### src/rtl/buzzer_pattern_gen.sv
// Two-tone cadenced buzzer sequencer: A/B tone segments, silent gap, repeat; ack silences until alarm clears.
// Optional burst timeout enabled by defining BUZZ_TIMEOUT_EN.
module buzzer_pattern_gen #(
  parameter int                        STATE_W        = 4,
  parameter logic [(2**STATE_W)-1:0]   ALARM_MASK     = 16'h01C0,
  parameter int                        TONE_A_DIV     = 2,
  parameter int                        TONE_B_DIV     = 4,
  parameter int                        SEG_LEN        = 8,
  parameter int                        PAIRS          = 2,
  parameter int                        GAP_LEN        = 8,
  parameter int                        TIMEOUT_BURSTS = 4
) (
  input  logic               clk_base,
  input  logic               rst_n,
  input  logic [STATE_W-1:0] state_in,
  input  logic               ack,
  output logic               buzz_out,
  output logic               active,
  output logic               timed_out
);

  localparam int SEG_MAX = (SEG_LEN > GAP_LEN) ? SEG_LEN : GAP_LEN;
  localparam int DIV_MAX = (TONE_A_DIV > TONE_B_DIV) ? TONE_A_DIV : TONE_B_DIV;
  localparam int SEG_W   = $clog2(SEG_MAX + 1);
  localparam int HALF_W  = $clog2(DIV_MAX + 1);
  localparam int PAIR_W  = $clog2(PAIRS + 1);

  if (TONE_A_DIV < 1 || TONE_B_DIV < 1 || SEG_LEN < 1 || PAIRS < 1 ||
      GAP_LEN < 1 || TIMEOUT_BURSTS < 1) begin : g_param_err
    $error("buzzer_pattern_gen: parameter out of range");
  end

  typedef enum logic [1:0] {S_IDLE, S_TONE_A, S_TONE_B, S_GAP} state_t;

  state_t              r_state;
  logic [SEG_W-1:0]    r_seg;
  logic [HALF_W-1:0]   r_half;
  logic [PAIR_W-1:0]   r_pairs;
  logic                r_acked;
  logic                r_buzz;
  logic                r_active;

  logic                w_alarm;
  logic                w_seg_end;
  logic                w_gap_end;
  logic                w_timeout;
  logic [HALF_W-1:0]   w_div_last;

  assign w_alarm    = ALARM_MASK[state_in];
  assign w_seg_end  = (r_seg == SEG_W'(SEG_LEN - 1));
  assign w_gap_end  = (r_state == S_GAP) && (r_seg == SEG_W'(GAP_LEN - 1));
  assign w_div_last = (r_state == S_TONE_B) ? HALF_W'(TONE_B_DIV - 1) : HALF_W'(TONE_A_DIV - 1);

`ifdef BUZZ_TIMEOUT_EN
  localparam int BURST_W = $clog2(TIMEOUT_BURSTS + 1);
  logic [BURST_W-1:0] r_bursts;
  logic               r_timed_out;

  assign w_timeout = w_alarm && !ack && w_gap_end && (r_bursts == BURST_W'(TIMEOUT_BURSTS - 1));
  assign timed_out = r_timed_out;

  // Burst count restarts whenever the FSM drops back to IDLE.
  always_ff @(posedge clk_base or negedge rst_n) begin
    if (!rst_n) begin
      r_bursts    <= '0;
      r_timed_out <= 1'b0;
    end else if (!w_alarm) begin
      r_bursts    <= '0;
      r_timed_out <= 1'b0;
    end else if (w_timeout) begin
      r_bursts    <= '0;
      r_timed_out <= 1'b1;
    end else if (ack && r_state != S_IDLE) begin
      r_bursts    <= '0;
    end else if (w_gap_end) begin
      r_bursts    <= r_bursts + 1'b1;
    end
  end
`else
  assign w_timeout = 1'b0;
  assign timed_out = 1'b0;
`endif

  assign buzz_out = r_buzz;
  assign active   = r_active;

  always_ff @(posedge clk_base or negedge rst_n) begin
    if (!rst_n) begin
      r_state  <= S_IDLE;
      r_seg    <= '0;
      r_half   <= '0;
      r_pairs  <= '0;
      r_acked  <= 1'b0;
      r_buzz   <= 1'b0;
      r_active <= 1'b0;
    end else if (!w_alarm) begin
      // Alarm drop wins over a simultaneous ack: acked is cleared.
      r_state  <= S_IDLE;
      r_seg    <= '0;
      r_half   <= '0;
      r_pairs  <= '0;
      r_acked  <= 1'b0;
      r_buzz   <= 1'b0;
      r_active <= 1'b0;
    end else if (r_state == S_IDLE) begin
      if (ack) begin
        r_acked <= 1'b1;
      end else if (!r_acked) begin
        r_state  <= S_TONE_A;
        r_seg    <= '0;
        r_half   <= '0;
        r_pairs  <= '0;
        r_buzz   <= 1'b1;
        r_active <= 1'b1;
      end
    end else if (ack || w_timeout) begin
      r_state  <= S_IDLE;
      r_seg    <= '0;
      r_half   <= '0;
      r_pairs  <= '0;
      r_acked  <= 1'b1;
      r_buzz   <= 1'b0;
      r_active <= 1'b0;
    end else begin
      case (r_state)
        S_TONE_A, S_TONE_B: begin
          if (w_seg_end) begin
            r_seg  <= '0;
            r_half <= '0;
            if (r_state == S_TONE_A) begin
              r_state <= S_TONE_B;
              r_buzz  <= 1'b1;
            end else if (r_pairs != PAIR_W'(PAIRS - 1)) begin
              r_state <= S_TONE_A;
              r_pairs <= r_pairs + 1'b1;
              r_buzz  <= 1'b1;
            end else begin
              r_state <= S_GAP;
              r_buzz  <= 1'b0;
            end
          end else begin
            r_seg <= r_seg + 1'b1;
            if (r_half == w_div_last) begin
              r_half <= '0;
              r_buzz <= ~r_buzz;
            end else begin
              r_half <= r_half + 1'b1;
            end
          end
        end
        S_GAP: begin
          if (w_gap_end) begin
            r_state <= S_TONE_A;
            r_seg   <= '0;
            r_half  <= '0;
            r_pairs <= '0;
            r_buzz  <= 1'b1;
          end else begin
            r_seg <= r_seg + 1'b1;
          end
        end
        default: r_state <= S_IDLE;
      endcase
    end
  end

endmodule

### config.mk
export PLATFORM = ihp-sg13g2
export DESIGN_NAME = buzzer_pattern_gen
export DESIGN_NICKNAME = d
export VERILOG_FILES = /design/src/rtl/buzzer_pattern_gen.sv
export SDC_FILE = /design/constraint.sdc
export NUM_CORES = 1
export LEC_CHECK = 0
export BUFFER_PORTS_ARGS = -buffer_cell sg13g2_buf_1
export CAP_MARGIN = 0
export CORE_AREA = 18 18 81 84
export CTS_CLUSTER_SIZE = 8
export DETAILED_ROUTE_END_ITERATION = 10
export DIE_AREA = 0 0 99 102
export PLACE_DENSITY = 0.67
export SKIP_LAST_GASP = 1
export SYNTH_ARGS = -nofsm -noshare
export SYNTH_HDL_FRONTEND = slang
export SYNTH_SLANG_ARGS = --single-unit
export TNS_END_PERCENT = 20
### constraint.sdc
create_clock -name clk_base -period 2.6 [get_ports clk_base]
set_input_delay 0.26 -clock clk_base [delete_from_list [all_inputs] [get_ports clk_base]]
set_output_delay 0.26 -clock clk_base [all_outputs]
set_load 0.05 [all_outputs]
; After elaboration in Yosys (flattened, before gate mapping)
; Memory sizes are Yosys's and may differ from the RTL's.
; Cells that the tools add are included.
[word_totals]
regBits = 14
rom_bits = 16
in_bits = 7
word_cells = 94
mem_count = 1
[memory_table]
columns = name, depth, width, read_ports, rd_ports_with_merged_regs, write_ports, line_no
row1 = (name not given), 16, 1, 1, 0, 0, 49  ; assign w_alarm = ALARM_MASK[state_in];
[classes]
addsub = 3
magnitude_cmp = 1
eq_ne = 17
n_mux = 55
bitwise_logic = 1
reduce_logical = 9
[op_table]
columns = cell, count
row1 = $mux 2, 19
row2 = $mux 4, 7
row3 = $mux 3, 8
row4 = $mux 1, 16
row5 = $ne 5x5->1 const B, 3
row6 = $ne 3x3->1 const B, 3
row7 = $pmux 2 s2, 2
row8 = $pmux 4 s2, 1
row9 = $reduce_and 4->1, 2
row10 = $reduce_and 7->1, 1
row11 = $ne 6x6->1 const B, 1
row12 = $pmux 3 s2, 1
row13 = $reduce_and 3->1, 2
row14 = $lt 4x5->1 const B, 1
row15 = $ne 5x2->1 const B, 1
row16 = $ne 5x4->1 const B, 1
row17 = $reduce_and 5->1, 1
row18 = $add 4x1->4 const B, 1
row19 = $eq 2x2->1 const B, 2
row20 = $eq 4x3->1 const B, 1
row21 = $add 3x1->3 const B, 1
row22 = $eq 3x2->1, 1
row23 = $ne 3x2->1 const B, 1
row24 = $add 2x1->2 const B, 1
row25 = other kinds (8), 8

; Longest topological paths before layout
; Gate-level depths: netlist (run 1).
[logic_depth]
word_depth = 9
mapped_depth = 6
mapped_depth_nobuf = 5

; Worst setup path before layout (run 1)
; No wires, ideal clock.
[synth_path]
kind = input -> register
from = input port state_in[3]
to = register r_seg[1]
setup_ns = 0.117
t_arrival_ns = 0.854
required_ns = 2.483
slack_ns = 1.629
stages = 6
cell_sequence = nor2b_1 > a22oi_1 > buf_4 > or3_1 > a21oi_1 > a21o_1
[synth_between]
elab_chain_cells = 4
elab_cells_between_ends = 7
[synth_lines]
columns = item, line_no
row1 = from (decl), 15  ; input logic [STATE_W-1:0] state_in,
row2 = $mem_v2 16x1 (*), --
row3 = $mux 1 (not written as such) (*), 49
row4 = $ne 5x2->1 (no line) or $ne 3x3->1 (tied branches), --
row5 = $reduce_and 3->1 (no line), --
row6 = to (signal assigned), 142  ; r_seg <= r_seg + 1'b1;
row7 = to (signal assigned), 159  ; r_seg <= r_seg + 1'b1;
row8 = to (decl), 36  ; logic [SEG_W-1:0] r_seg;
; Every way passes the cells marked *; elsewhere a longest branch is shown, timed or not. The select of a mux whose other input is x is not followed.
; A chain may end at the register's enable or synchronous reset.

; Worst setup path in the final report (run 1)
[layout_path]
from = register r_state[0]
to = register r_half[1]
[layout_between]
elab_chain_cells = 9
elab_cells_between_ends = 19
[layout_lines]
columns = item, line_no
row1 = from (decl), 35  ; state_t r_state;
row2 = from (signal assigned), 89  ; r_state <= S_IDLE;
row3 = from (signal assigned), 98  ; r_state <= S_IDLE;
row4 = from (signal assigned), 109  ; r_state <= S_TONE_A;
row5 = $eq 2x2->1, "52, 125"
row6 = $mux 2, 52  ; assign w_div_last = (r_state == S_TONE_B) ? HALF_W'(TONE_B_DIV - 1) : HALF_W'(TONE_A_DIV - 1);
row7 = $eq 3x2->1, 143  ; if (r_half == w_div_last) begin
row8 = $mux 3, 143
row9 = $mux 3, 127  ; if (w_seg_end) begin
row10 = $pmux 3 s2, 125  ; case (r_state)
row11 = $mux 3, 116  ; end else if (ack || w_timeout) begin
row12 = $mux 3, 105  ; end else if (r_state == S_IDLE) begin
row13 = $mux 3, 96  ; end else if (!w_alarm) begin
row14 = to (signal assigned), 147  ; r_half <= r_half + 1'b1;
row15 = to (decl), 37  ; logic [HALF_W-1:0] r_half;
; Parallel ways exist; a longest one is shown, timed or not.

==> results of run 1 <==
## through the flow
step                      total power, mW  util, %  instance area (µm²)
after floorplan                     0.321        -                 1540
after global placement              0.330     39.7                 1590
after detailed placement            0.331     39.7                 1590
after CTS                           0.392     40.4                 1620
after global routing                0.403     40.4                 1620
final                               0.390     40.4                 1620
## path summary, 6_finish.rpt
check | endpoint | slack [ns] | cells past startpoint
worst max-delay path | r_half[1]$_DFFE_PN0P_ | 1.47 | 5
worst min-delay path | r_pairs[1]$_DFFE_PN0P_ | 0.30 | 2
worst max register to register | r_half[1]$_DFFE_PN0P_ | 1.47 | 5
worst min register to register | r_pairs[1]$_DFFE_PN0P_ | 0.30 | 2
max in group asynchronous | r_half[0]$_DFFE_PN0P_ | 1.89 | 2
min in group asynchronous | buzz_out$_DFFE_PN0P_ | 0.43 | 1
## cell usage in the layout (no fill, tap or decap), types with 4 or more instances in the layout
| cell | instances |
|---|---|
| nor2_1 | 14 |
| dfrbpq_1 | 14 |
| nand2_1 | 9 |
| o21ai_1 | 14 |
| buf_1 | 10 |
| a21o_1 | 5 |
| nand2b_1 | 7 |
| a21oi_1 | 11 |
| nor3_1 | 4 |
| inv_1 | 9 |
## kinds of logic after synthesis
kind of cell           after synthesis
XOR/XNOR                             1
other                                1
AND/OR/NAND/NOR                     48
flip-flops                          14
AO/OA/AOI/OAI                       34
buffers and inverters               11
## cell type report
type                    instances  area [µm²]
tie cells                       1        7.26
repair buffers                 10        72.6
clock buffers                   3        27.2
fillers                       269        2390
multi-input cells              83         777
flip-flops and latches         14         686
inverters                       9        49.0
## where the power goes
part | internal [mW] | switching, mW | total [mW]
Clock | 0.0233 | 0.0422 | 0.0657
Combinational | 0.00922 | 0.0210 | 0.0302
Sequential | 0.292 | 0.00188 | 0.294
Total | 0.325 | 0.0651 | 0.390
## routing by layer
metal / global-route usage, % / up-vias
Metal5: 0 / -
Metal4: 0 / 0
Metal3: 5.50 / 9
Metal2: 9.36 / 336
Metal1: - / 402
## flip-flops by register name, summed over array words and instances, names as in the netlist
signal,cells
r_seg,4
r_half,3
r_pairs,2
r_state,2
active,1
buzz_out,1
r_acked,1
## critical path: cells and delay by family (launching register included)
family	cells	cell delay, ns
and+or+nand+nor	2	0.26
AOI/OAI and AO/OA	3	0.46
DFF	1	0.28
==> reports/results.ini, run 1 <==
[synth]
synth_common_cells = dfrbpq_1 (14), nor2_1 (14), o21ai_1 (14), a21oi_1 (11)
synth.area.top_cells = dfrbpq_1 (45%), o21ai_1 (8.2%), nor2_1 (6.6%)
synthCells = 109
yosysUniqueCellTypes = 23
synthSimpleGateAreaFrac_pct = 27.6
ys_seq_elements = 14
ys.flop_type = dfrbpq_1
synth.avg_cell_area_um2 = 14.1
synth_top_area_cell = dfrbpq_1
synth_compound_area_share_pct = 21.9
synth_top_area_share_pct = 44.5
synth_nets = 116
synth_mux_area_share_pct = 0
syn-cell-area_mm2 = 0.00154
yosysSeqAreaShare_pct = 44.5
yosys_warnings = 1
synth_xor_area_share_pct = 0.942
synth_comb_area_leader = simple AND/OR/NAND/NOR gates

[sta]
drv_fanout = 0
max_freq_mhz = 888
worst_pin_slew_ns = 0.273
rsz0062_at_grt = false
fin_skew_ns = 0.00509
slew_headroom_pct = 89.1
timing.hold.ws_ns = 0.297
slew_violations = 0
finalWorstSetupSlack_ns = 1.47
setup_violations = 0
hold_viol_final = 0
post-route-period-util_pct = 43.3
fin_crit_ns = 1.13
finalSetupTns_ns = 0

[critical_path]
cp_data_required_time_ns = 2.65
cp-start-kind = flip-flop
max_stage_delay_ns = 0.28
reg2reg_from = r_state[0]$_DFFE_PN0P_
cp_slowest_cell = dfrbpq_1
path_max_fanout = 8
cp.arrival_ns = 1.18
crit_path_start = r_state[0]$_DFFE_PN0P_
path_class = flip-flop to flip-flop
path_cells = nor2b_2 -> o21ai_1 -> a221oi_1 -> a21oi_1 -> nor2_1
end_kind = flip-flop

[route]
via_per_inst = 6.23
drc = 0
via_count = 747
metal3WireLength_um = 1080
route.metal4.wl_um = 35
wl_metal2_um = 1340
totalWireLength_um = 2450
first_pass_iters = 4
postRouteAntennaNets = 0
drt_iter0_markers = 46
drt-wirelength-per-cell_um = 20.4
top_layer_used = Metal4

[die]
die_area_mm2 = 0.0101
placementRows = 17
die_w_um = 99
coreArea_mm2 = 0.00401
n_tap_cell = 0
ios = 10
fp.dieH_um = 102
initial_utilization_pct = 38.4

[job]
cap_viol_max_count = 0

[cells_and_area]
stdcell_count = 120
fin_nets = 129
area_delta_synth_final_pct = 5.06
n_antenna_cell = 0
drive_gt1_share_pct = 5.00

[clocking]
clock_latency_ns = 0.18
cts_sinks = 14
htreeDepth = 1
clkSlewWorstSetupHoldPaths_ns = 0.08
hold_buffers = 0
cts_tree = done
post_cts_resized = 0
root_buffer = buf_2
postCtsSetupRepairBufs = 0
cts_made_buffers = 3
clockBufferDepth = 2

[global_route]
antenna_found_initial = 0
grt_use_total_pct = 3.62
grt-ovfl-total = 0
grt_pass1_wl_um = 4160
grt_pass1_vias = 734
grt_max_degree = 9

[hold_path]
hp-start = r_pairs[1]$_DFFE_PN0P_
holdCritPathClass = flip-flop to flip-flop

[place]
post-place-ws_ns = 1.37
gp_congestion = 0.456
dp_hpwl_um = 1980
port_buffers = 8
dp_cells = 117

[pwr]
leakage_nw = 151
ir_worst_vdd_uv = 1100
power_density_mw_per_mm2 = 241

[run_status]
outcome = finished clean

(Power assumes the default switching activity.)
==> run 2: changes to the inputs <==
--- a/config.mk
+++ b/config.mk
@@ -5,13 +5,14 @@
 export SDC_FILE = /design/constraint.sdc
 export NUM_CORES = 1
 export LEC_CHECK = 0
+export ABC_AREA = 1
 export BUFFER_PORTS_ARGS = -buffer_cell sg13g2_buf_1
 export CAP_MARGIN = 0
 export CORE_AREA = 18 18 81 84
 export CTS_CLUSTER_SIZE = 8
 export DETAILED_ROUTE_END_ITERATION = 10
 export DIE_AREA = 0 0 99 102
-export PLACE_DENSITY = 0.67
+export PLACE_DENSITY = 0.68
 export SKIP_LAST_GASP = 1
 export SYNTH_ARGS = -nofsm -noshare
 export SYNTH_HDL_FRONTEND = slang
==> constraint.sdc (replaced) <==
create_clock -name clk_base -period 1.15 [get_ports clk_base]
set_input_delay 0.115 -clock clk_base [delete_from_list [all_inputs] [get_ports clk_base]]
set_output_delay 0.115 -clock clk_base [all_outputs]
set_load 0.05 [all_outputs]
==> reports/results.ini, run 2 <==
[clocking]
cts_tree = done  ; unchanged
clock_latency_ns = 0.17  ; was 0.18 ns
cts_sinks = 14  ; unchanged
hold_buffers = 0  ; unchanged
htreeDepth = 1  ; unchanged
clockBufferDepth = 2  ; unchanged
cts_made_buffers = 3  ; unchanged
root_buffer = buf_2  ; unchanged
clkSlewWorstSetupHoldPaths_ns = 0.07  ; was 0.08 ns

[cells_and_area]
fin_nets = 146  ; was 129
largest_register_ffs = 4  ; unchanged
top_regs = r_seg (4), r_half (3)  ; unchanged
largest-register = r_seg  ; unchanged
layout_commonest_cell = nand2_1
fin_util_pct = 42.1  ; was 40.4%
drive_gt1_share_pct = 13.1  ; was 5.00%
area_delta_synth_final_pct = 6.77  ; was 5.06%
fillers = 254  ; was 269
n_antenna_cell = 0  ; unchanged
fin_area_mm2 = 0.00169  ; was 0.00162 mm²
final_cell_mix = nand2_1 (30), inv_1 (16), nand3_1 (12), dfrbpq_1 (12), nor2_1 (10)  ; was nor2_1 (14), o21ai_1 (14), dfrbpq_1 (14)

[die]
fp.dieH_um = 102  ; unchanged
initial_utilization_pct = 39.5  ; was 38.4%
coreArea_mm2 = 0.00401  ; unchanged
die_w_um = 99  ; unchanged
die_area_mm2 = 0.0101  ; unchanged
n_tap_cell = 0  ; unchanged
placementRows = 17  ; unchanged
ios = 10  ; unchanged

[global_route]
grt-ovfl-total = 0  ; unchanged
antenna_found_initial = 0  ; unchanged
grt_use_total_pct = 3.65  ; was 3.62%
grt_max_degree = 9  ; unchanged
grt_use_metal2_pct = 9.45  ; was 9.36%
grt_use_metal3_pct = 5.54  ; was 5.50%
metal4_usage_pct = 0  ; unchanged
grt_pass1_vias = 763  ; was 734
grt_pass1_wl_um = 4150  ; was 4160 µm
busiest_layer = Metal2  ; unchanged

[pwr]
power_mw = 1.36  ; was 390 µW
ir_worst_vdd_uv = 7000  ; was 1100 µV
power_density_mw_per_mm2 = 806  ; was 241 mW/mm²
leakage_nw = 150  ; was 151 nW

[sta]
fin_skew_ns = 0.000787  ; was 0.00509 ns
hold_viol_final = 0  ; unchanged
finalSetupTns_ns = 0  ; unchanged
slew_headroom_pct = 87.4  ; was 89.1%
slew_violations = 0  ; unchanged
timing.hold.ws_ns = 0.244  ; was 0.297 ns
worst_pin_slew_ns = 0.315  ; was 0.273 ns
rsz0062_at_grt = false  ; unchanged
drv_fanout = 0  ; unchanged
fin_crit_ns = 1.01  ; was 1.13 ns
setup_violations = 0  ; unchanged
max_freq_mhz = 992  ; was 888 MHz
post-route-period-util_pct = 87.6  ; was 43.3%

[place]
gp_congestion = 0.452  ; was 0.456
placed_cell_area_mm2 = 0.00166  ; was 0.00159 mm²
dp_hpwl_um = 2000  ; was 1980 µm
port_buffers = 8  ; unchanged

[critical_path]
path_max_fanout = 4  ; was 8
cp-start-kind = flip-flop  ; unchanged
path_cells = nand2_1 -> inv_1 -> nor2_1 -> nor2b_1 -> nand3_1 -> nand2_1 -> nand2_1 -> nand2_1  ; was nor2b_2 -> o21ai_1 -> a221oi_1 -> a21oi_1 -> nor2_1
path_class = flip-flop to flip-flop  ; unchanged
end_kind = flip-flop  ; unchanged
cp_data_required_time_ns = 1.21  ; was 2.65 ns
cp.arrival_ns = 1.07  ; was 1.18 ns
max_stage_delay_ns = 0.22  ; was 0.28 ns
path_common_cell = nand2_1
cp_slowest_cell = dfrbpq_2  ; was dfrbpq_1

[synth]
syn-cell-area_mm2 = 0.00158  ; was 0.00154 mm²
yosysSeqAreaShare_pct = 43.3  ; was 44.5%
synth.avg_cell_area_um2 = 12.8  ; was 14.1 µm²
ys.flop_type = dfrbpq_1  ; unchanged
yosysMostFrequentCell = nand2_1
synthCells = 124  ; was 109
yosysUniqueCellTypes = 23  ; unchanged
ys_seq_elements = 14  ; unchanged
synth_nets = 131  ; was 116
synth.area.top_cells = dfrbpq_1 (43%), nand2_1 (14%), nand3_1 (6.9%)  ; was dfrbpq_1 (45%), o21ai_1 (8.2%), nor2_1 (6.6%)
synth_top_area_share_pct = 43.3  ; was 44.5%
synth_common_cells = nand2_1 (30), inv_1 (16), dfrbpq_1 (14), nand3_1 (12), nor2_1 (10)  ; was dfrbpq_1 (14), nor2_1 (14), o21ai_1 (14), a21oi_1 (11)
yosys_warnings = 1  ; unchanged
synth_top_area_cell = dfrbpq_1  ; unchanged

[route]
wl_metal2_um = 1380  ; was 1340 µm
via_count = 772  ; was 747
totalWireLength_um = 2430  ; was 2450 µm
drt-wirelength-per-cell_um = 17.7  ; was 20.4 µm
metal3WireLength_um = 1010  ; was 1080 µm
route.metal4.wl_um = 43  ; was 35 µm
drt_iter0_markers = 65  ; was 46
first_pass_iters = 4  ; unchanged
postRouteAntennaNets = 0  ; unchanged
drc = 0  ; unchanged
via_per_inst = 5.64  ; was 6.23

[job]
cap_viol_max_count = 0  ; unchanged

[run_status]
outcome = finished clean  ; unchanged

[hold_path]
holdCritPathClass = input port to flip-flop  ; was flip-flop to flip-flop

==> run 2: cell count changes in the layout (fill, tap and decap cells not counted), moves of 3 or more <==
cell / before / now
a21o_1: 5 / 0
o21ai_1: 14 / 5
nor2_2: 0 / 4
nand3_1: 2 / 12
nand2_1: 9 / 30
nor2_1: 14 / 10
or2_1: 3 / 0
buf_2: 3 / 6
nand2b_1: 7 / 2
inv_1: 9 / 16
==> run 2: path summary, 6_finish.rpt <==
| check | start | to | slack (ns) | cells past startpoint |
|---|---|---|---|---|
| min in group asynchronous | rst_n | r_state[0]$_DFFE_PN0P_ | 0.25 | 1 |
| min reg2reg | r_seg[3]$_DFFE_PN0P_ | r_seg[3]$_DFFE_PN0P_ | 0.29 | 2 |
| max in group asynchronous | rst_n | buzz_out$_DFFE_PN0P_ | 0.69 | 2 |
| max reg2reg | r_state[0]$_DFFE_PN0P_ | buzz_out$_DFFE_PN0P_ | 0.14 | 8 |
| max | r_state[0]$_DFFE_PN0P_ | buzz_out$_DFFE_PN0P_ | 0.14 | 8 |
| min | ack | active$_DFFE_PN0P_ | 0.24 | 4 |
==> run 2: kinds of logic after synthesis <==
logic type             Yosys count  synth area share, %
AND/OR/NAND/NOR                 71                 37.5
AO/OA/AOI/OAI                   15                 8.71
XOR/XNOR                         2                 1.83
other                            1                0.459
buffers and inverters           21                 8.14
flip-flops                      14                 43.3
==> run 2: worst max-delay path: cells and delay by family, from the launching register on <==
| kind | cells | cell delay, ns |
|---|---|---|
| AND/OR/NAND/NOR | 7 | 0.64 |
| buffers and inverters | 1 | 0.05 |
| flip-flops | 1 | 0.22 |
==> run 2: metal layers <==
layer / part of all wire [%] / vias up
Metal5: 0 / -
Metal4: 1.8 / 0
Metal3: 42 / 19
Metal2: 57 / 328
Metal1: - / 425
==> run 2: timing repair <==
action	in CTS	in global routing
gates resized for setup	0	2
endpoints found under the setup margin	0	4
hold endpoints to repair	0	0
setup buffers	0	0
==> run 2: area by class of cell <==
| class | count | area (µm²) | area share, % |
|---|---|---|---|
| flip-flops and latches | 14 | 689 | 40.8 |
| inverters | 19 | 112 | 6.66 |
| tie cells | 1 | 7.26 | 0.430 |
| repair buffers | 12 | 92.5 | 5.48 |
| multi-input cells | 88 | 760 | 45.0 |
| clock buffers | 3 | 27.2 | 1.61 |
==> run 2: power breakdown <==
group	internal [mW]	switching [mW]
clock network	0.0526	0.0920
logic	0.135	0.243
registers	0.789	0.0492
==> run 2: stage by stage <==
| step | worst slack (ns) | std cells |
|---|---|---|
| floorplan | 0.279 | 124 |
| global placement | 0.0719 | 134 |
| detailed placement | 0.0565 | 134 |
| CTS | 0.111 | 137 |
| global route | 0.0136 | 137 |
| finish | 0.142 | 137 |
